Note: the PDK is modified. The flow below ran on IHP SG13G2 with a modified .lib file, in which the cells' delays, pin capacitances and power were randomly rescaled. The results are therefore not those of the original IHP SG13G2. The other PDK files (.lef, .gds, wire RC) are unchanged.

--- config.mk ---
export PLATFORM = ihp-sg13g2
export DESIGN_NAME = alu_cmd_ctrl_flat
export DESIGN_NICKNAME = d
export VERILOG_FILES = /design/src/rtl/alu_cmd_ctrl_if.sv /design/src/rtl/alu_cmd_ctrl.sv /design/src/flat_wrapper.sv
export SDC_FILE = /design/constraint.sdc
export NUM_CORES = 1
export LEC_CHECK = 0
export ABC_AREA = 1
export ABC_CLOCK_PERIOD_IN_PS = 1200
export BUFFER_PORTS_ARGS = -buffer_cell sg13g2_buf_2
export CORE_MARGIN = 20
export CORE_UTILIZATION = 48
export DETAILED_ROUTE_END_ITERATION = 10
export LIB_FILES = /design/modified/sg13g2_stdcell_typ_1p20V_25C.lib
export PLACE_DENSITY = 0.76
export SLEW_MARGIN = 40
export SYNTH_ARGS = -nofsm -noshare
export SYNTH_HDL_FRONTEND = slang
export SYNTH_SLANG_ARGS = --single-unit
--- constraint.sdc ---
create_clock -name CLK -period 1.2 [get_ports CLK]
set_clock_uncertainty 0.05 [all_clocks]
set_input_delay 0.06 -clock CLK [delete_from_list [all_inputs] [get_ports CLK]]
set_output_delay 0.06 -clock CLK [all_outputs]
set_load 0.02 [all_outputs]
--- src/rtl/alu_cmd_ctrl_if.sv ---
// alu_cmd_ctrl_if: groups the RX byte stream, the ALU operation port and the
// TX byte handshake seen by alu_cmd_ctrl.
//   master : the command controller (drives ALU inputs and TX bytes)
//   slave  : the surrounding system (UART RX/TX and the ALU)
interface alu_cmd_ctrl_if;
   // receive byte stream
   logic [7:0]  RX_DATA;
   logic        RX_VALID;
   // ALU operation port
   logic        ALU_EN;
   logic [7:0]  ALU_A;
   logic [7:0]  ALU_B;
   logic [3:0]  ALU_FUN;
   logic [15:0] ALU_OUT;
   logic        OUT_VALID;
   // transmit byte handshake
   logic [7:0]  TX_DATA;
   logic        TX_VALID;
   logic        TX_READY;
   // status
   logic        BUSY;
   logic        ERR;

   modport master (
      input  RX_DATA, RX_VALID, ALU_OUT, OUT_VALID, TX_READY,
      output ALU_EN, ALU_A, ALU_B, ALU_FUN, TX_DATA, TX_VALID, BUSY, ERR
   );

   modport slave (
      output RX_DATA, RX_VALID, ALU_OUT, OUT_VALID, TX_READY,
      input  ALU_EN, ALU_A, ALU_B, ALU_FUN, TX_DATA, TX_VALID, BUSY, ERR
   );
endinterface

--- src/rtl/alu_cmd_ctrl.sv ---
// alu_cmd_ctrl: collects a {hdr|fun, A, B} command frame from the RX byte
// stream, fires one ALU operation, waits (bounded by TIMEOUT) for the result
// and returns it low byte first over the TX valid/ready handshake.
// Optional feature macro: ALU_CTRL_ECHO_EN -- when defined, the received
// command byte is transmitted ahead of the two result bytes.
// Every output is a flop; the output registers are loaded from the
// next-state decode so ALU_EN / TX_VALID / BUSY line up with the state.
module alu_cmd_ctrl #(
   parameter int         TIMEOUT = 15,
   parameter logic [3:0] CMD_HDR = 4'hA
) (
   input  logic          CLK,
   input  logic          RST,
   alu_cmd_ctrl_if.master bus
);

   typedef enum logic [2:0] {
      S_IDLE,
      S_GET_A,
      S_GET_B,
      S_ISSUE,
      S_WAIT,
`ifdef ALU_CTRL_ECHO_EN
      S_SEND_CMD,
`endif
      S_SEND_LO,
      S_SEND_HI
   } state_t;

   localparam logic [7:0] CNT_LAST = 8'(TIMEOUT - 1);

   state_t      state, state_nxt;

   // frame / result holding registers
   logic [7:0]  cmd_q;
   logic [7:0]  alu_a_q;
   logic [7:0]  alu_b_q;
   logic [3:0]  alu_fun_q;
   logic [15:0] result_q;
   logic [7:0]  cnt_q;

   // registered outputs
   logic        alu_en_q;
   logic [7:0]  tx_data_q;
   logic        tx_valid_q;
   logic        busy_q;
   logic        err_q;

   // combinational decode
   logic        lat_cmd, lat_a, lat_b, cap_res, cnt_clr, cnt_inc;
   logic        err_nxt;
   logic [15:0] result_nxt;
   logic [7:0]  tx_data_nxt;
   logic        tx_valid_nxt;
   logic        busy_nxt;
   logic        alu_en_nxt;
   state_t      first_send;

`ifdef ALU_CTRL_ECHO_EN
   assign first_send = S_SEND_CMD;
`else
   assign first_send = S_SEND_LO;
`endif

   // state register
   always_ff @(posedge CLK or posedge RST) begin
      if (RST) state <= S_IDLE;
      else     state <= state_nxt;
   end

   // next-state decode, latch strobes and next values of the output flops
   always_comb begin
      state_nxt    = state;
      lat_cmd      = 1'b0;
      lat_a        = 1'b0;
      lat_b        = 1'b0;
      cap_res      = 1'b0;
      cnt_clr      = 1'b0;
      cnt_inc      = 1'b0;
      err_nxt      = 1'b0;

      case (state)
         S_IDLE: begin
            if (bus.RX_VALID) begin
               if (bus.RX_DATA[7:4] == CMD_HDR) begin
                  lat_cmd   = 1'b1;
                  state_nxt = S_GET_A;
               end else begin
                  // bad header: byte is discarded, flag it
                  err_nxt = 1'b1;
               end
            end
         end
         S_GET_A: begin
            if (bus.RX_VALID) begin
               lat_a     = 1'b1;
               state_nxt = S_GET_B;
            end
         end
         S_GET_B: begin
            if (bus.RX_VALID) begin
               lat_b     = 1'b1;
               state_nxt = S_ISSUE;
            end
         end
         S_ISSUE: begin
            cnt_clr   = 1'b1;
            state_nxt = S_WAIT;
         end
         S_WAIT: begin
            // a result arriving in the last allowed cycle still wins
            if (bus.OUT_VALID) begin
               cap_res   = 1'b1;
               state_nxt = first_send;
            end else if (cnt_q == CNT_LAST) begin
               err_nxt   = 1'b1;
               state_nxt = S_IDLE;
            end else begin
               cnt_inc = 1'b1;
            end
         end
`ifdef ALU_CTRL_ECHO_EN
         S_SEND_CMD: begin
            if (bus.TX_READY) state_nxt = S_SEND_LO;
         end
`endif
         S_SEND_LO: begin
            if (bus.TX_READY) state_nxt = S_SEND_HI;
         end
         S_SEND_HI: begin
            if (bus.TX_READY) state_nxt = S_IDLE;
         end
         default: state_nxt = S_IDLE;
      endcase

      // the low byte must be loadable in the same edge the result is captured
      result_nxt = cap_res ? bus.ALU_OUT : result_q;

      tx_valid_nxt = 1'b0;
      tx_data_nxt  = 8'h00;
      case (state_nxt)
`ifdef ALU_CTRL_ECHO_EN
         S_SEND_CMD: begin
            tx_valid_nxt = 1'b1;
            tx_data_nxt  = cmd_q;
         end
`endif
         S_SEND_LO: begin
            tx_valid_nxt = 1'b1;
            tx_data_nxt  = result_nxt[7:0];
         end
         S_SEND_HI: begin
            tx_valid_nxt = 1'b1;
            tx_data_nxt  = result_nxt[15:8];
         end
         default: begin
            tx_valid_nxt = 1'b0;
            tx_data_nxt  = 8'h00;
         end
      endcase

      alu_en_nxt = (state_nxt == S_ISSUE);
      busy_nxt   = !(state_nxt == S_IDLE || state_nxt == S_GET_A ||
                     state_nxt == S_GET_B);
   end

   // frame capture, operand/function hold and result register
   always_ff @(posedge CLK or posedge RST) begin
      if (RST) begin
         cmd_q     <= 8'h00;
         alu_a_q   <= 8'h00;
         alu_b_q   <= 8'h00;
         alu_fun_q <= 4'h0;
         result_q  <= 16'h0000;
      end else begin
         if (lat_cmd) begin
            cmd_q     <= bus.RX_DATA;
            alu_fun_q <= bus.RX_DATA[3:0];
         end
         if (lat_a) alu_a_q <= bus.RX_DATA;
         if (lat_b) alu_b_q <= bus.RX_DATA;
         result_q <= result_nxt;
      end
   end

   // WAIT-state timeout counter
   always_ff @(posedge CLK or posedge RST) begin
      if (RST)          cnt_q <= 8'h00;
      else if (cnt_clr) cnt_q <= 8'h00;
      else if (cnt_inc) cnt_q <= cnt_q + 8'h01;
   end

   // output flops loaded from the next-state decode
   always_ff @(posedge CLK or posedge RST) begin
      if (RST) begin
         alu_en_q   <= 1'b0;
         tx_data_q  <= 8'h00;
         tx_valid_q <= 1'b0;
         busy_q     <= 1'b0;
         err_q      <= 1'b0;
      end else begin
         alu_en_q   <= alu_en_nxt;
         tx_data_q  <= tx_data_nxt;
         tx_valid_q <= tx_valid_nxt;
         busy_q     <= busy_nxt;
         err_q      <= err_nxt;
      end
   end

   assign bus.ALU_EN   = alu_en_q;
   assign bus.ALU_A    = alu_a_q;
   assign bus.ALU_B    = alu_b_q;
   assign bus.ALU_FUN  = alu_fun_q;
   assign bus.TX_DATA  = tx_data_q;
   assign bus.TX_VALID = tx_valid_q;
   assign bus.BUSY     = busy_q;
   assign bus.ERR      = err_q;

endmodule

--- src/flat_wrapper.sv ---
// flat-port wrapper written by rule: the top's interface ports become plain ports
module alu_cmd_ctrl_flat 
#(
   parameter int         TIMEOUT = 15,
   parameter logic [3:0] CMD_HDR = 4'hA
)
  (CLK, RST, bus_RX_DATA, bus_RX_VALID, bus_ALU_OUT, bus_OUT_VALID, bus_TX_READY, bus_ALU_EN, bus_ALU_A, bus_ALU_B, bus_ALU_FUN, bus_TX_DATA, bus_TX_VALID, bus_BUSY, bus_ERR);
  alu_cmd_ctrl_if bus_i ();
  input  logic CLK;
  input  logic RST;
  input wire logic [$bits(bus_i.RX_DATA)-1:0] bus_RX_DATA;
  input wire logic [$bits(bus_i.RX_VALID)-1:0] bus_RX_VALID;
  input wire logic [$bits(bus_i.ALU_OUT)-1:0] bus_ALU_OUT;
  input wire logic [$bits(bus_i.OUT_VALID)-1:0] bus_OUT_VALID;
  input wire logic [$bits(bus_i.TX_READY)-1:0] bus_TX_READY;
  output wire logic [$bits(bus_i.ALU_EN)-1:0] bus_ALU_EN;
  output wire logic [$bits(bus_i.ALU_A)-1:0] bus_ALU_A;
  output wire logic [$bits(bus_i.ALU_B)-1:0] bus_ALU_B;
  output wire logic [$bits(bus_i.ALU_FUN)-1:0] bus_ALU_FUN;
  output wire logic [$bits(bus_i.TX_DATA)-1:0] bus_TX_DATA;
  output wire logic [$bits(bus_i.TX_VALID)-1:0] bus_TX_VALID;
  output wire logic [$bits(bus_i.BUSY)-1:0] bus_BUSY;
  output wire logic [$bits(bus_i.ERR)-1:0] bus_ERR;
  assign bus_i.RX_DATA = bus_RX_DATA;
  assign bus_i.RX_VALID = bus_RX_VALID;
  assign bus_i.ALU_OUT = bus_ALU_OUT;
  assign bus_i.OUT_VALID = bus_OUT_VALID;
  assign bus_i.TX_READY = bus_TX_READY;
  assign bus_ALU_EN = bus_i.ALU_EN;
  assign bus_ALU_A = bus_i.ALU_A;
  assign bus_ALU_B = bus_i.ALU_B;
  assign bus_ALU_FUN = bus_i.ALU_FUN;
  assign bus_TX_DATA = bus_i.TX_DATA;
  assign bus_TX_VALID = bus_i.TX_VALID;
  assign bus_BUSY = bus_i.BUSY;
  assign bus_ERR = bus_i.ERR;
  alu_cmd_ctrl #(.TIMEOUT(TIMEOUT), .CMD_HDR(CMD_HDR)) u_core (.CLK(CLK), .RST(RST), .bus(bus_i));
endmodule
--- ihp-sg13g2_excerpts/config.mk ---
# Some lines of ihp-sg13g2/config.mk
# A value set with ?= is a default, which the design's own settings replace.
export DONT_USE_CELLS += \
sg13g2_lgcp_1 \
sg13g2_sighold \
sg13g2_slgcp_1 \
sg13g2_dfrbp_2
export IO_PLACER_V ?= Metal2
export IO_PLACER_H ?= Metal3
export CORE_MARGIN ?= 17.5
export PLACE_DENSITY ?= 0.65
export MIN_ROUTING_LAYER    ?= Metal2
export MAX_ROUTING_LAYER    ?= Metal5
--- ihp-sg13g2_excerpts/tech.lef ---
# Some lines of ihp-sg13g2/lef/sg13g2_tech.lef
LAYER Metal2
  TYPE ROUTING ;
  DIRECTION VERTICAL ;
  PITCH 0.48 ;
  WIDTH 0.20 ;
END Metal2
LAYER Metal3
  TYPE ROUTING ;
  DIRECTION HORIZONTAL ;
  PITCH 0.42 ;
  WIDTH 0.20 ;
END Metal3
LAYER Metal4
  TYPE ROUTING ;
  DIRECTION VERTICAL ;
  PITCH 0.48 ;
  WIDTH 0.20 ;
END Metal4
LAYER Metal5
  TYPE ROUTING ;
  DIRECTION HORIZONTAL ;
  PITCH 0.42 ;
  WIDTH 0.20 ;
END Metal5
# Some lines of ihp-sg13g2/lef/sg13g2_stdcell.lef
SITE CoreSite
  CLASS CORE ;
  SIZE 0.48 BY 3.78 ;
END CoreSite
--- ihp-sg13g2_excerpts/setRC.tcl ---
# Some lines of ihp-sg13g2/setRC.tcl
# kohm/um and pF/um, for estimates until the routed wires are extracted.
set_layer_rc -layer Metal2 -resistance 2.53519E-03 -capacitance 1.69121E-04
set_layer_rc -layer Metal3 -resistance 1.54329E-03 -capacitance 1.82832E-04
set_layer_rc -layer Metal4 -resistance 6.31424E-04 -capacitance 1.66454E-04
set_layer_rc -layer Metal5 -resistance 6.84051E-04 -capacitance 8.57431E-05
set_wire_rc -signal -resistance 2.07259E-03 -capacitance 1.73072E-04
set_wire_rc -clock -resistance 2.48603E-03 -capacitance 1.44812E-04
--- ihp-sg13g2_excerpts/modified/cells.lib ---
/* Modified .lib (not the original IHP SG13G2 values) */
/* Excerpt of the modified library that the flow read. Cells: for some kinds of gate, the type with
   the most total area after synthesis of run 1. It also covers part of the worst setup path after
   layout of run 1. Delay tables are given for some arcs of that path, cut to the rows and columns
   near its slews and loads. Where several tables fit an arc's edges, the slowest sets its delay;
   tables that set no delay on this path are left out. Further tables are examples, with their first
   few index points only. Everything else is left out. */
/* /design/modified/sg13g2_stdcell_typ_1p20V_25C.lib (modified) */
library (sg13g2_stdcell_typ_1p20V_25C) {
  delay_model : table_lookup;
  capacitive_load_unit (1,pf);
  leakage_power_unit : "1pW";
  time_unit : "1ns";
  voltage_unit : "1V";
  nom_voltage : 1.2;
  power_lut_template (POWER_7x7ds1) {
    variable_1 : input_transition_time;
    variable_2 : total_output_net_capacitance;
  }
  lu_table_template (TIMING_DELAY_7x7ds1) {
    variable_1 : input_net_transition;
    variable_2 : total_output_net_capacitance;
  }
  power_lut_template (passive_POWER_7x1ds1) {
    variable_1 : input_transition_time;
  }
  cell (sg13g2_a21oi_1) {
    area : 9.072;
    cell_leakage_power : 156.833;
    pin (Y) {
      direction : "output";
      function : "!((A1*A2)+B1)";
      max_capacitance : 0.3;
    }
    pin (A1) {
      direction : "input";
      capacitance : 0.00340573;
    }
    pin (A2) {
      direction : "input";
      capacitance : 0.00344592;
    }
    pin (B1) {
      direction : "input";
      capacitance : 0.00325247;
    }
  }
  cell (sg13g2_a21oi_2) {
    area : 14.5152;
    pin (Y) {
      direction : "output";
      function : "!((A1*A2)+B1)";
      max_capacitance : 0.6;
      timing () {
        related_pin : "B1";
        timing_sense : negative_unate;
        timing_type : combinational;
        when : "(A1 * !A2)";
        cell_rise (TIMING_DELAY_7x7ds1) {
          index_1 ("0.0186, 0.0966, 0.174");
          index_2 ("0.001, 0.0468, 0.078");
          values ( \
            "0.0446211, 0.19669, 0.297183", \
            "0.0733203, 0.235802, 0.336553", \
            "0.0900975, 0.273432, 0.375354" \
          );
        }
      }
    }
    pin (A1) {
      direction : "input";
      capacitance : 0.00656874;
    }
    pin (A2) {
      direction : "input";
      capacitance : 0.00687072;
    }
    pin (B1) {
      direction : "input";
      capacitance : 0.00637332;
    }
  }
  cell (sg13g2_and2_1) {
    area : 9.072;
    cell_leakage_power : 253.202;
    pin (X) {
      direction : "output";
      function : "(A*B)";
      max_capacitance : 0.3;
      timing () {
        related_pin : "A";
        timing_sense : positive_unate;
        timing_type : combinational;
        cell_rise (TIMING_DELAY_7x7ds1) {
          index_1 ("0.0186, 0.0966");
          index_2 ("0.001, 0.0234, 0.039");
          values ( \
            "0.0669605, 0.136433, 0.180573", \
            "0.0994721, 0.169927, 0.213991" \
          );
        }
      }
    }
    pin (A) {
      direction : "input";
      capacitance : 0.0019832;
    }
    pin (B) {
      direction : "input";
      capacitance : 0.00197817;
    }
  }
  cell (sg13g2_buf_4) {
    area : 14.5152;
    cell_leakage_power : 418.319;
    pin (X) {
      direction : "output";
      function : "A";
      max_capacitance : 1.2;
    }
    pin (A) {
      direction : "input";
      capacitance : 0.00425747;
    }
  }
  cell (sg13g2_buf_8) {
    area : 23.5872;
    pin (X) {
      direction : "output";
      function : "A";
      max_capacitance : 2.4;
      timing () {
        related_pin : "A";
        timing_sense : positive_unate;
        timing_type : combinational;
        cell_rise (TIMING_DELAY_7x7ds1) {
          index_1 ("0.0966, 0.174");
          index_2 ("0.001, 0.1872, 0.312");
          values ( \
            "0.105857, 0.189495, 0.238897", \
            "0.133652, 0.219509, 0.268804" \
          );
        }
      }
    }
    pin (A) {
      direction : "input";
      capacitance : 0.00985065;
    }
  }
  cell (sg13g2_dfrbpq_1) {
    area : 48.9888;
    cell_leakage_power : 622.83;
    pin (Q) {
      direction : "output";
      function : "IQ";
      max_capacitance : 0.3;
    }
    pin (CLK) {
      direction : "input";
      capacitance : 0.00213265;
      internal_power () {
        rise_power (passive_POWER_7x1ds1) {
          index_1 ("0.0186, 0.0966");
          values ( \
            "0.00762229, 0.00735574" \
          );
        }
      }
    }
    pin (D) {
      direction : "input";
      capacitance : 0.00109311;
    }
    pin (RESET_B) {
      direction : "input";
      capacitance : 0.00391673;
    }
    ff (IQ,IQN) {
      clear : "RESET_B'";
      clocked_on : "CLK";
      next_state : "D";
    }
  }
  cell (sg13g2_dfrbpq_2) {
    area : 50.8032;
    pin (Q) {
      direction : "output";
      function : "IQ";
      max_capacitance : 0.6;
      timing () {
        related_pin : "CLK";
        timing_sense : non_unate;
        timing_type : rising_edge;
        cell_fall (TIMING_DELAY_7x7ds1) {
          index_1 ("0.0186, 0.0966");
          index_2 ("0.001, 0.0468");
          values ( \
            "0.286889, 0.394171", \
            "0.351522, 0.458679" \
          );
        }
      }
    }
    pin (CLK) {
      direction : "input";
      capacitance : 0.00213988;
    }
    pin (D) {
      direction : "input";
      capacitance : 0.00109593;
    }
    pin (RESET_B) {
      direction : "input";
      capacitance : 0.00395065;
    }
    ff (IQ,IQN) {
      clear : "RESET_B'";
      clocked_on : "CLK";
      next_state : "D";
    }
  }
  cell (sg13g2_inv_1) {
    area : 5.4432;
    cell_leakage_power : 88.8345;
    pin (Y) {
      direction : "output";
      function : "!(A)";
      max_capacitance : 0.3;
      timing () {
        related_pin : "A";
        timing_sense : negative_unate;
        timing_type : combinational;
        cell_rise (TIMING_DELAY_7x7ds1) {
          index_1 ("0.0186, 0.0966, 0.174");
          index_2 ("0.001, 0.0234");
          values ( \
            "0.0193308, 0.0798031", \
            "0.0374434, 0.119736", \
            "0.0464917, 0.151368" \
          );
        }
      }
      internal_power () {
        related_pin : "A";
        rise_power (POWER_7x7ds1) {
          index_1 ("0.0186, 0.0966, 0.174");
          index_2 ("0.001, 0.0234");
          values ( \
            "0.00159429, 0.00205016", \
            "0.00159382, 0.00179639", \
            "0.00178647, 0.00173791" \
          );
        }
      }
    }
    pin (A) {
      direction : "input";
      capacitance : 0.00263805;
    }
  }
  cell (sg13g2_mux2_1) {
    area : 18.144;
    cell_leakage_power : 258.656;
    pin (X) {
      direction : "output";
      function : "(!S*A0)+(S*A1)";
      max_capacitance : 0.3;
      timing () {
        related_pin : "A0";
        timing_sense : positive_unate;
        timing_type : combinational;
        cell_rise (TIMING_DELAY_7x7ds1) {
          index_1 ("0.0186, 0.0966");
          index_2 ("0.001, 0.0234, 0.039");
          values ( \
            "0.074652, 0.141382, 0.183326", \
            "0.108209, 0.175254, 0.217289" \
          );
        }
      }
    }
    pin (A0) {
      direction : "input";
      capacitance : 0.00308641;
    }
    pin (A1) {
      direction : "input";
      capacitance : 0.00320192;
    }
    pin (S) {
      direction : "input";
      capacitance : 0.00560584;
    }
  }
  cell (sg13g2_nand2_1) {
    area : 7.2576;
    cell_leakage_power : 127.556;
    pin (Y) {
      direction : "output";
      function : "!(A*B)";
      max_capacitance : 0.3;
    }
    pin (A) {
      direction : "input";
      capacitance : 0.00245304;
    }
    pin (B) {
      direction : "input";
      capacitance : 0.0025314;
    }
  }
  cell (sg13g2_nand3_1) {
    area : 9.072;
    pin (Y) {
      direction : "output";
      function : "!(A*B*C)";
      max_capacitance : 0.3;
      timing () {
        related_pin : "C";
        timing_sense : negative_unate;
        timing_type : combinational;
        cell_fall (TIMING_DELAY_7x7ds1) {
          index_1 ("0.0186, 0.0966");
          index_2 ("0.001, 0.0234");
          values ( \
            "0.0828691, 0.279144", \
            "0.120195, 0.324456" \
          );
        }
      }
    }
    pin (A) {
      direction : "input";
      capacitance : 0.0024478;
    }
    pin (B) {
      direction : "input";
      capacitance : 0.00255807;
    }
    pin (C) {
      direction : "input";
      capacitance : 0.00253229;
    }
  }
  cell (sg13g2_nor2_1) {
    area : 7.2576;
    cell_leakage_power : 119.41;
    pin (Y) {
      direction : "output";
      function : "!(A+B)";
      max_capacitance : 0.3;
      internal_power () {
        related_pin : "B";
        rise_power (POWER_7x7ds1) {
          index_1 ("0.0186, 0.0966");
          index_2 ("0.001, 0.0234, 0.039");
          values ( \
            "0.00231879, 0.0027525, 0.0027551", \
            "0.0022322, 0.00248956, 0.00252643" \
          );
        }
      }
    }
    pin (A) {
      direction : "input";
      capacitance : 0.00310149;
    }
    pin (B) {
      direction : "input";
      capacitance : 0.00297744;
    }
  }
  cell (sg13g2_nor2_2) {
    area : 10.8864;
    pin (Y) {
      direction : "output";
      function : "!(A+B)";
      max_capacitance : 0.3;
      timing () {
        related_pin : "B";
        timing_sense : negative_unate;
        timing_type : combinational;
        cell_rise (TIMING_DELAY_7x7ds1) {
          index_1 ("0.0186, 0.0966, 0.174");
          index_2 ("0.001, 0.0234, 0.039");
          values ( \
            "0.034167, 0.109249, 0.159473", \
            "0.0567434, 0.146566, 0.197918", \
            "0.0683606, 0.177774, 0.233668" \
          );
        }
        cell_fall (TIMING_DELAY_7x7ds1) {
          index_1 ("0.0186, 0.0966");
          index_2 ("0.001, 0.0234");
          values ( \
            "0.0217328, 0.0523714", \
            "0.0424966, 0.0957548" \
          );
        }
      }
    }
    pin (A) {
      direction : "input";
      capacitance : 0.00591939;
    }
    pin (B) {
      direction : "input";
      capacitance : 0.00571641;
    }
  }
  cell (sg13g2_o21ai_1) {
    area : 9.072;
    cell_leakage_power : 226.686;
    pin (Y) {
      direction : "output";
      function : "!((A1+A2)*B1)";
      max_capacitance : 0.3;
      timing () {
        related_pin : "A1";
        timing_sense : negative_unate;
        timing_type : combinational;
        cell_rise (TIMING_DELAY_7x7ds1) {
          index_1 ("0.0186, 0.0966");
          index_2 ("0.001, 0.0234, 0.039");
          values ( \
            "0.0701836, 0.234808, 0.347533", \
            "0.100116, 0.268834, 0.381856" \
          );
        }
      }
    }
    pin (A1) {
      direction : "input";
      capacitance : 0.00360756;
    }
    pin (A2) {
      direction : "input";
      capacitance : 0.00357444;
    }
    pin (B1) {
      direction : "input";
      capacitance : 0.0034343;
    }
  }
  cell (sg13g2_or2_1) {
    area : 9.072;
    cell_leakage_power : 179.236;
    pin (X) {
      direction : "output";
      function : "(A+B)";
      max_capacitance : 0.3;
      timing () {
        related_pin : "A";
        timing_sense : positive_unate;
        timing_type : combinational;
        cell_rise (TIMING_DELAY_7x7ds1) {
          index_1 ("0.0186, 0.0966");
          index_2 ("0.001, 0.0234");
          values ( \
            "0.0986417, 0.214097", \
            "0.163678, 0.280049" \
          );
        }
      }
    }
    pin (A) {
      direction : "input";
      capacitance : 0.00204906;
    }
    pin (B) {
      direction : "input";
      capacitance : 0.00190661;
    }
  }
}
The following results are with the modified .lib, not the original.
# --- Yosys cells after proc, flatten, opt, wreduce, memory -nomap -nowiden ---
# Cells that the tools add are included.
totals:
  reg_bits: 59
  latchBits: 0
  ram_bits: 0
  rom_bits: 0
  inputBits: 29
  out_inout_bits: 32
  wordCells: 63
  memories: 0
op_classes:
  addsub: 1
  multipliers: 0
  n_div: 0
  magnitude_cmp: 0
  eq_ne: 13
  shift: 0
  mux: 31
  bitwise_logic: 0
  n_reduce_logical: 7
op_table:
  columns: ["op", "count"]
  rows:
  - ["$mux 3", 8]
  - ["$pmux 3 s7", 1]
  - ["$mux 1", 17]
  - ["$mux 16", 1]
  - ["$mux 8", 2]
  - ["$pmux 8 s2", 1]
  - ["$eq 3x3->1 const B", 5]
  - ["$eq 3x2->1 const B", 4]
  - ["$add 8x1->8 const B", 1]
  - ["$eq 8x4->1 const B", 1]
  - ["$eq 3x1->1 const B", 2]
  - ["$logic_not 3->1", 2]
  - ["$eq 4x4->1 const B", 1]
  - ["$logic_or 1x1->1", 2]
  - ["$pmux 1 s2", 1]
  - ["$reduce_bool 2->1", 1]
  - ["$reduce_or 2->1", 1]
  - ["$logic_not 1->1", 1]

# --- Logic depth before layout (Yosys ltp) ---
# Gate-level depths: netlist of run 1.
logic_depth:
  ltp_word: 8
  ltp_mapped: 9
  depth_no_buf: 9

# --- Worst setup path after synthesis of run 1 ---
# No wires, ideal clock.
synth_timing:
  path_type: "register to register"
  start: "register u_core.state[2]"
  end: "register u_core.tx_data_q[0] (netlist: u_core.bus.TX_DATA[0])"
  setup_time_ns: 0.203
  arrival_ns: 1.099
  t_required_ns: 0.947
  path_slack_ns: -0.153
  path_stages_with_launch: 9
  path_buffers: 1
  synth_period_minus_slack_ns: 1.353
  cell_sequence: "dfrbpq_1 -> inv_4 -> nor3_2 -> nand2_2 -> buf_4 -> nand2_1 -> o21ai_1 -> a22oi_1 -> inv_1"
synth_between:
  elab_cells_between_ends: 21
  classes_between: "8 x eq/ne; 12 x mux; 1 x reduce/logical"
synth_lines:
  columns: ["item", "line", "source"]
  rows:
  - ["start: declaration", "alu_cmd_ctrl.sv:32", "state_t state, state_nxt;"]
  - ["start signal: assignment", "alu_cmd_ctrl.sv:68", "else state <= state_nxt;"]
  - ["$eq 3x3->1", "alu_cmd_ctrl.sv:82", "case (state)"]
  - ["$mux 1", "alu_cmd_ctrl.sv:82", null]
  - ["$mux 16", "alu_cmd_ctrl.sv:137", "result_nxt = cap_res ? bus.ALU_OUT : result_q;"]
  - ["named net u_core.result_nxt[8]", "alu_cmd_ctrl.sv:52", "logic [15:0] result_nxt;"]
  - ["$pmux 8 s2", "alu_cmd_ctrl.sv:141", "case (state_nxt)"]
  - ["named net u_core.tx_data_nxt[0]", "alu_cmd_ctrl.sv:53", "logic [7:0] tx_data_nxt;"]
  - ["end signal: assignment", "alu_cmd_ctrl.sv:203", "tx_data_q <= tx_data_nxt;"]
  - ["end: declaration", "alu_cmd_ctrl.sv:44", "logic [7:0] tx_data_q;"]
# The timed path passes the listed nets, and every way through them passes these cells.
# A chain may end at the register's enable or synchronous reset.

# --- Worst setup path after layout of run 1 ---
layout_timing:
  start: "register u_core.state[2]"
  end: "register u_core.alu_fun_q[1] (netlist: u_core.bus.ALU_FUN[1])"
layout_between:
  elab_chain_len: 2
layout_lines:
  columns: ["item", "line", "source"]
  rows:
  - ["$logic_not 3->1", "alu_cmd_ctrl.sv:82", null]
  - ["$mux 1", "alu_cmd_ctrl.sv:82", null]
  - ["end signal: assignment", "alu_cmd_ctrl.sv:178", "alu_fun_q <= bus.RX_DATA[3:0];"]
  - ["end: declaration", "alu_cmd_ctrl.sv:38", "logic [3:0] alu_fun_q;"]
# Every way passes these cells.

# --- Use of the excerpt's cells after synthesis of run 1 ---
synth_cells_by_type:
  columns: ["lib_cell", "count", "total_area_um2"]
  rows:
  - ["dfrbpq_1", 59, 2890.3]
  - ["nor2_1", 39, 283.0]
  - ["inv_1", 44, 239.5]
  - ["a21oi_1", 26, 235.9]
  - ["mux2_1", 8, 145.2]
  - ["nand2_1", 15, 108.9]
  - ["o21ai_1", 10, 90.7]
  - ["nor2_2", 5, 54.4]
  - ["and2_1", 4, 36.3]
  - ["buf_4", 2, 29.0]
  - ["nand3_1", 3, 27.2]
  - ["or2_1", 1, 9.1]
  - ["other types (13)", 33, 344.4]
  - ["total", 249, 4493.9]

# --- Worst setup path after layout of run 1, arc by arc ---
# With extracted wires. A load is pins plus wire; the timer also models wire resistance, so a delay can differ from the table's value at that load.
layout_launch:
  path_type: "register to register"
  launch_clk_at_ns: 0.3942
layout_arcs:
  columns: ["lib_cell", "pins", "edge_in_out", "input_wire_delay_ns", "in_slew_ns", "fanout", "load_pF", "cell_delay_ns"]
  rows:
  - ["dfrbpq_2", "CLK -> Q", "rise -> fall", 0.0000, 0.0351, 2, 0.0147, 0.3326]
  - ["buf_2", "A -> X", "fall -> fall", 0.0001, 0.0610, 2, 0.0131, 0.1098]
  - ["nor2_2", "B -> Y", "fall -> rise", 0.0002, 0.0376, 2, 0.0118, 0.0773]
  - ["nand3_1", "C -> Y", "rise -> fall", 0.0002, 0.0731, 2, 0.0157, 0.2412]
  - ["nor2_2", "A -> Y", "fall -> rise", 0.0004, 0.2185, 2, 0.0162, 0.1559]
  - ["buf_8", "A -> X", "rise -> rise", 0.0002, 0.1291, 8, 0.0614, 0.1444]
  - ["nor2_2", "B -> Y", "rise -> fall", 0.0013, 0.0521, 1, 0.0131, 0.0524]
  - ["a21oi_2", "B1 -> Y", "fall -> rise", 0.0002, 0.0490, 1, 0.0084, 0.0808]
layout_path_end:
  arrival_ns: 1.5914
  t_required_ns: 1.3294
  path_slack_ns: -0.2620

The following results are with the modified .lib, not the original.
==> results of run 1 <==
==> power breakdown <==
part	internal, mW	total, mW	switching [mW]
Clock	0.741	1.26	0.521
Combinational	0.686	1.70	1.01
Sequential	2.55	2.79	0.238
==> metal layers <==
metal / vias to the layer above / part of all wire (%) / wire (um) / GRT usage (%)
Metal4: 2 / 4.2 / 402 / 0
Metal1: 1166 / - / - / -
Metal3: 65 / 36 / 3517 / 9.774
Metal5: - / 0.073 / 7 / 0
Metal2: 993 / 59 / 5712 / 19.53
==> cell usage in the layout, fill, tap and decap left out, drive strengths merged <==
cell type	Yosys	layout
nand2	17	17
o21ai	10	10
nor3	10	10
nor2	44	44
inv	46	46
dfrbpq	59	59
nand4	2	2
and2	4	4
nor2b	2	2
a21oi	26	26
buf	4	139
dlygate4sd3	0	25
or2	1	1
nand2b	3	3
a21o	1	1
nand3	3	3
mux2	8	8
a22oi	9	9
==> worst max path at each step <==
stage	start	to	slack, ns
CTS	u_core.state[2]	u_core.cnt_q[7]	-0.18
detailed placement	u_core.state[0]	u_core.cnt_q[7]	-0.19
finish	u_core.state[2]	u_core.bus.ALU_FUN[1]	-0.26
floorplan	u_core.state[2]	u_core.bus.TX_DATA[0]	-0.14
global route	u_core.state[2]	u_core.bus.ALU_FUN[1]	-0.35
global placement	u_core.state[2]	u_core.bus.ALU_FUN[1]	-0.16
==> flip-flops by register name (all words and copies together), names as in the netlist <==
signal,flops
u_core.result_q,16
u_core.bus.ALU_A,8
u_core.bus.ALU_B,8
u_core.bus.TX_DATA,8
u_core.cnt_q,8
u_core.bus.ALU_FUN,4
u_core.state,3
u_core.bus.ALU_EN,1
u_core.bus.BUSY,1
u_core.bus.ERR,1
u_core.bus.TX_VALID,1
==> worst min-delay path, stage by stage <==
cell and delay [ns]:
buf_2 0.08, a21oi_2 0.08, buf_1 0.09, nand2_1 0.06
==> timing repair <==
action	CTS	global route
endpoints found under the hold margin	46	0
hold buffers	25	0
pin swaps	11	18
gates resized for setup	21	55
setup buffers	3	7
setup endpoints to repair	59	59
==> layout make-up <==
class,count,area (um2),share of cell area (%)
sequential,59,2905,43.85
multi-input combinational,140,1515,22.87
timing repair buffer,142,1504,22.71
clock buffer,22,428.2,6.464
inverter,46,272.2,4.108
==> cell families (layout without fill, tap and decap cells) <==
kind of cell / count (synthesis) / after routing / share of synthesized area (%)
mux: 8 / 8 / 3.230
flops: 59 / 59 / 64.32
simple gates: 86 / 86 / 15.99
compound gates: 46 / 46 / 9.723
buf+inv: 50 / 210 / 6.743
==> through the flow <==
stage	hold WS (ns)	util [%]	setup TNS, ns	cells
2_1_floorplan	0.1556	-	-2.560	249
6_report	0.02201	75.68	-6.757	409
3_3_place_gp	0.2408	62.17	-4.206	355
5_1_grt	0.004657	75.68	-11.14	409
4_1_cts	0.01702	73.07	-5.961	405
3_5_place_dp	0.2396	62.17	-6.228	355
==> results_dict.tcl, run 1 <==
set metrics [dict create \
    wl_mm 9.638 \
    die_h_um 136.8 \
    power.total_mw 5.750 \
    reg2regPathDepth 7 \
    antenna_cells 0 \
    crit_fanout 8 \
    die-area_um2 18700 \
    outcome "complete, but fails checks" \
    postSynthAreaPerCell_um2 18.05 \
    endpoint_kind "flip-flop" \
    clock_latency_ns 0.40 \
    cts.path.max_buffers 2 \
    cts_tree "built" \
    grt_pass1_vias 2189 \
    hp-class "primary input to flip-flop" \
    core-area_um2 8753 \
    start_kind "flip-flop" \
    reg2reg_to "u_core.bus.ALU_FUN[1]" \
    n_fill_cell 380 \
    critical_path_required_ns 1.33 \
    cts_sinks 59 \
    slowest_stage "dfrbpq_2" \
    cts_buffers 17 \
    place_area_um2 5441 \
    min_from "bus_TX_READY" \
    netlist_top_cells_count "dfrbpq_1, inv_1, nor2_1" \
    cts-htree-levels 4 \
    crit_chain "buf_2, nor2_2, nand3_1, nor2_2, buf_8, nor2_2, a21oi_2" \
    viasPerCell 5.443 \
    cp_num_cells 7 \
    gp_congestion 0.5009 \
    io_pins 61 \
    yosysTopAreaCellShare_pct 64.32 \
    rrSetupSlack_ns -0.26 \
    cap_viol_max_count 0 \
    num_vias 2226 \
    fin_crit_sh_pct 121.8 \
    synth_top_area_cell "dfrbpq_1" \
    critical_path_buf_inv_count 2 \
    fmax_ghz 0.6840 \
    port_buffers 60 \
    grt_use_total_pct 7.029 \
    setup_viol 58 \
    drt_first_pass_iters 4 \
    max-slew-margin-rel_pct 90.55 \
    timing.rr.start "u_core.state[2]" \
    synth_warnings 1 \
    ys_top_cells_by_area "dfrbpq_1, nor2_1, inv_1" \
    cts-root-buf "buf_4" \
    grt_overflow 0 \
    syn_inst 249 \
    ys_ff_latch 59 \
    dp_hpwl_mm 6.462 \
    grt_start_max_net_pins 17 \
    start_util_pct 51.35 \
    num-nets-final 435 \
    drive_above_1_share_pct 42.05 \
    slew_violations 0 \
    rows 24 \
    ys.flop_type "dfrbpq_1" \
    clk_pin_slew_ns 0.04 \
    drv_fanout 1 \
    worst_pin_slew_ns 0.2369 \
    netlist_area_um2 4494 \
    drtIter0Drc 154 \
    syn-num-nets 278 \
    cpMostUsedCell "nor2_2" \
    max_stage_delay_ns 0.33 \
    place_worst_setup_slack_ns -0.1855 \
    hold_path_depth 4 \
    hold_viol_final 0 \
    taps 0 \
    antenna_found_initial 0 \
    die_x_um 136.8 \
    crit_family "simple AND/OR/NAND/NOR gates" \
    syn2layout_area_growth_pct 47.40 \
    drc 0 \
    rsz0062_at_grt "true" \
    p_per_area_nw_per_um2 867.9 \
    period_needed_ns 1.462 \
    fin_area_um2 6624 \
    seq_area_frac_synth_pct 64.32 \
    synth.most_common_cell "dfrbpq_1" \
    worst_ep_arrival_time_ns 1.59 \
    violations "fanout limit, setup timing" \
    fin_ws_ns -0.2620 \
    yosysUniqueCellTypes 25 \
    routedWlPerCell_um 23.56 \
    ant_nets 0 \
    p_leak_nw 253.0 \
    grt_pass1_wl_mm 13.87 \
    vdd_drop_max_mv 6.942 \
    holdPathEnd "u_core.bus.TX_VALID" \
    critical_path_class "flip-flop to flip-flop" \
]
Power figures use the tool's default switching activity.
==> run 2: changes to the inputs <==
- GPL_TIMING_DRIVEN: default -> 0
- REMOVE_ABC_BUFFERS: default -> 1
The following results are with the modified .lib, not the original.
==> results_dict.tcl, run 2 (same netlist as run 1, synthesis figures left out) <==
set metrics [dict create \
    fin_cells 411 \
    p_leak_nw 261.6 \
    start_util_pct 51.35 \
    num_vias 2344 \
    drt_first_pass_iters 4 \
    largest_reg_flops 16 \
    reg2reg_to "u_core.bus.TX_DATA[1]" \
    drv_fanout 1 \
    num-nets-final 437 \
    die-area_um2 18700 \
    crit_chain "inv_4, nor3_2, nand2_2, buf_8, buf_8, nand2_1, o21ai_1, a22oi_1, inv_1" \
    gp_congestion 0.5167 \
    n_fill_cell 327 \
    taps 0 \
    drc 0 \
    fin_crit_sh_pct 126.9 \
    p_per_area_nw_per_um2 867.7 \
    fin_area_um2 6748 \
    power.total_mw 5.855 \
    crit_fanout 8 \
    cts_buffers 17 \
    hp-class "primary input to flip-flop" \
    outcome "complete, but fails checks" \
    violations "fanout limit, setup timing" \
    grt_overflow 0 \
    viasPerCell 5.703 \
    hold_path_depth 4 \
    clk_pin_slew_ns 0.04 \
    fin_ws_ns -0.3230 \
    metal2_length_mm 5.952 \
    cts_sinks 59 \
    dp_hpwl_mm 6.301 \
    critical_path_required_ns 1.35 \
    multi_input_area_um2 1488 \
    endpoint_kind "flip-flop" \
    start_kind "flip-flop" \
    wl_mm 10.77 \
    slew_violations 0 \
    syn2layout_area_growth_pct 50.14 \
    reg2regPathDepth 9 \
    fmax_ghz 0.6566 \
    rrSetupSlack_ns -0.32 \
    hold_viol_final 0 \
    antenna_found_initial 0 \
    io_pins 61 \
    rsz0062_at_grt "true" \
    regArea_um2 2908 \
    cpMostUsedCell "buf_8" \
    critical_path_class "flip-flop to flip-flop" \
    dp.cells 326 \
    setup_viol 58 \
    place_area_um2 5146 \
    cts-htree-levels 4 \
    drive_above_1_share_pct 39.66 \
    worst_ep_arrival_time_ns 1.67 \
    die_h_um 136.8 \
    rows 24 \
    timing.rr.start "u_core.state[2]" \
    grt_pass1_wl_mm 14.83 \
    max-slew-margin-rel_pct 88.77 \
    postLayoutCoreUtil_pct 77.09 \
    slowest_stage "dfrbpq_2" \
    final_common_cell "buf_2" \
    grt_pass1_vias 2310 \
    whs_ns 0.05587 \
    period_needed_ns 1.523 \
    holdPathEnd "u_core.state[0]" \
    core-area_um2 8753 \
    min_from "bus_RX_VALID" \
    metal4WireLength_um 561 \
    vdd_drop_max_mv 7.570 \
    place_worst_setup_slack_ns -0.5149 \
    cts.path.max_buffers 2 \
    regMostFlops "u_core.result_q" \
    setup_tns_ns -10.97 \
    die_x_um 136.8 \
    clock_latency_ns 0.39 \
    antenna_cells 0 \
    ant_nets 0 \
    routedWlPerCell_um 26.20 \
    max_stage_delay_ns 0.36 \
    cts_tree "built" \
    worst_pin_slew_ns 0.2815 \
    port_buffers 60 \
    final_cell_mix "buf_2, dfrbpq_1, buf_1" \
    dr_wl_metal3_mm 4.255 \
    grt_start_max_net_pins 17 \
    grt_use_total_pct 7.446 \
    drtIter0Drc 252 \
    cap_viol_max_count 0 \
    cts-root-buf "buf_4" \
]
-- run 2: cell type report --
cell class / instances / area share (%)
multi-input combinational: 140 / 22.05
sequential: 59 / 43.10
timing repair buffer: 144 / 24.55
inverter: 46 / 3.953
clock buffer: 22 / 6.346
-- run 2: worst max path at each step --
stage	depth (start not counted)	start	to
after floorplan	7	u_core.state[2]	u_core.bus.TX_DATA[0]
after global placement	6	u_core.state[2]	u_core.bus.TX_DATA[6]
after detailed placement	8	u_core.state[0]	u_core.bus.ALU_A[1]
after CTS	8	u_core.state[2]	u_core.cnt_q[1]
after global routing	7	u_core.state[1]	u_core.bus.TX_DATA[2]
final	9	u_core.state[2]	u_core.bus.TX_DATA[1]
-- run 2: power breakdown --
part           switching (mW)  internal (mW)
clock network           0.543          0.740
registers               0.264           2.55
logic                    1.04          0.717
total                    1.85           4.01
-- run 2: routing by layer --
| metal | part of all wire [%] | GRT usage, % |
|---|---|---|
| Metal2 | 55 | 19.71 |
| Metal3 | 40 | 11.10 |
| Metal4 | 5.2 | 0 |
| Metal5 | 0 | 0 |
-- run 2: worst max-delay path, delay by kind of cell (launching register included) --
kind / cells / cell delay, ns
AND/OR/NAND/NOR: 3 / 0.38
flip-flops: 1 / 0.36
AO/OA/AOI/OAI: 2 / 0.24
buffers and inverters: 4 / 0.31
-- run 2: timing repair --
| action | in CTS | in global routing |
|---|---|---|
| cloned | 0 | 0 |
| setup buffers | 22 | 21 |
| endpoints found under the setup margin | 59 | 59 |
| resized for setup | 53 | 41 |
| hold buffers | 25 | 0 |
| pin swaps | 14 | 18 |
| hold endpoints to repair | 46 | 0 |
==> run 3: changes to the inputs <==
- CORE_MARGIN: 20 -> 25
- CORE_UTILIZATION: 48 -> 40
- PLACE_DENSITY: 0.76 -> 0.65
The following results are with the modified .lib, not the original.
==> results_dict.tcl, run 3 (same netlist as run 1, synthesis figures left out) <==
set metrics [dict create \
    outcome "complete, but fails checks" \
    violations "fanout limit, setup timing" \
    clock_latency_ns 0.40 \
    worst_pin_slew_ns 0.2696 \
    num-nets-final 426 \
    drc 0 \
    drt_first_pass_iters 4 \
    drv_fanout 1 \
    largest_reg_flops 16 \
    period_needed_ns 1.452 \
    final_common_cell "buf_2" \
    worst_ep_arrival_time_ns 1.59 \
    p_per_area_nw_per_um2 860.2 \
    max_stage_delay_ns 0.36 \
    multi_input_area_um2 1573 \
    port_buffers 60 \
    setup_viol 59 \
    whs_ns 0.05983 \
    slowest_stage "dfrbpq_2" \
    clk_pin_slew_ns 0.04 \
    viasPerCell 5.363 \
    crit_fanout 4 \
    endpoint_kind "flip-flop" \
    final_cell_mix "buf_2, dfrbpq_1, inv_1, buf_1, nor2_2" \
    fmax_ghz 0.6886 \
    grt_pass1_wl_mm 15.00 \
    ant_nets 0 \
    fin_ws_ns -0.2523 \
    dp_hpwl_mm 6.483 \
    p_leak_nw 425.1 \
    grt_overflow 0 \
    rsz0062_at_grt "true" \
    num_vias 2145 \
    cap_viol_max_count 0 \
    routedWlPerCell_um 24.20 \
    critical_path_class "flip-flop to flip-flop" \
    pwr-share-seq_pct 48.6 \
    start_kind "flip-flop" \
    drtIter0Drc 83 \
    grt_start_max_net_pins 17 \
    grt_pass1_vias 2354 \
    p_clk_share_pct 22.0 \
    cpMostUsedCell "nor3_2" \
    dp.cells 324 \
    cts_buffers 17 \
    max-slew-margin-rel_pct 89.25 \
    n_fill_cell 523 \
    gp_congestion 0.4849 \
    crit_chain "inv_4, nor3_2, nand2b_2, nor2_2, nand2_2, nor3_1, nor3_2" \
    io_pins 61 \
    cts-htree-levels 4 \
    critical_path_required_ns 1.34 \
    regArea_um2 2905 \
    start_util_pct 41.89 \
    cts_tree "built" \
    regMostFlops "u_core.result_q" \
    syn2layout_area_growth_pct 49.50 \
    antenna_found_initial 0 \
    rows 27 \
    antenna_cells 0 \
    core-area_um2 10730 \
    taps 0 \
    p_sw_share_pct 30.70 \
    hp-class "primary input to flip-flop" \
    grt_use_total_pct 5.646 \
    place_worst_setup_slack_ns -0.4058 \
    p_int_mw 4.005 \
    vdd_drop_max_mv 5.902 \
    wl_mm 9.680 \
    critical_path_buf_inv_count 1 \
    die_x_um 156 \
    die_h_um 156 \
    hold_viol_final 0 \
    slew_violations 0 \
    die-area_um2 24340 \
    combPwrFrac_pct 29.4 \
    cts_sinks 59 \
    fin_crit_sh_pct 121.0 \
    drive_above_1_share_pct 43.75 \
    cts.path.max_buffers 2 \
    cts-root-buf "buf_4" \
    crit_family "simple AND/OR/NAND/NOR gates" \
    switchingPower_mw 1.774 \
    fin_cells 400 \
]
## run 3: cell types whose count changed in the layout (fill, tap and decap cells not counted), moves of 2 or more
cell	before	now
nand2_2	10	14
a21oi_2	8	15
dlygate4sd3_1	25	27
buf_8	25	22
nor2_2	27	35
buf_2	64	61
a21oi_1	18	11
buf_1	47	40
nand2_1	7	3
dfrbpq_1	49	51
dfrbpq_2	10	8
nor2_1	17	9
## run 3: final cells by class
cell class                      count  area share (%)
Sequential cell                    59           43.24
Multi-Input combinational cell    140           23.41
Timing Repair Buffer              133           22.93
Clock buffer                       22           6.373
Inverter                           46           4.051
## run 3: timing repair
item | CTS | global route
hold buffers | 27 | 0
hold endpoints to repair | 48 | 0
setup endpoints to repair | 58 | 59
resized for setup | 67 | 41
setup buffers | 23 | 10
pin swaps | 10 | 19
## run 3: power groups by stage
stage / registers, mW / clock network (mW) / logic (mW)
2_1_floorplan: 2.97 / 0 / 0.585
3_3_place_gp: 2.76 / 0 / 1.26
3_5_place_dp: 2.77 / 0 / 1.31
4_1_cts: 2.78 / 1.29 / 1.58
5_1_grt: 2.87 / 1.38 / 1.89
6_report: 2.81 / 1.27 / 1.70
## run 3: routing by layer
metal,vias to the layer above,GRT usage (%),routed length (um)
Metal5,-,0,0
Metal4,0,0,105
Metal3,21,8.195,3912
Metal2,976,15.22,5662
Metal1,1148,-,-
## run 3: through the flow
stage	util, %	cell area, um2	power, mW	TNS, ns
after floorplan	-	4449	3.552	-14.62
after global placement	46.54	4993	4.019	-55.39
after detailed placement	47.83	5131	4.081	-17.33
after CTS	60.73	6516	5.654	-7.549
after global routing	62.62	6719	6.140	-11.56
final	62.62	6719	5.779	-7.377
## run 3: path summary, 6_finish.rpt
kind / start / to / slack (ns) / cells after the start
worst max register to register: u_core.state[2] / u_core.cnt_q[7] / -0.25 / 7
worst min register to register: u_core.result_q[9] / u_core.result_q[9] / 0.42 / 1
min in group asynchronous: RST / u_core.state[1] / 0.10 / 3
worst min-delay path: bus_RX_VALID / u_core.state[0] / 0.06 / 4
max in group asynchronous: RST / u_core.cnt_q[0] / 0.37 / 5
worst max-delay path: u_core.state[2] / u_core.cnt_q[7] / -0.25 / 7
## run 3: worst min-delay path: cells and delay by family
family / cells / cell delay (ns)
buf+inv: 2 / 0.10
simple gates: 2 / 0.24
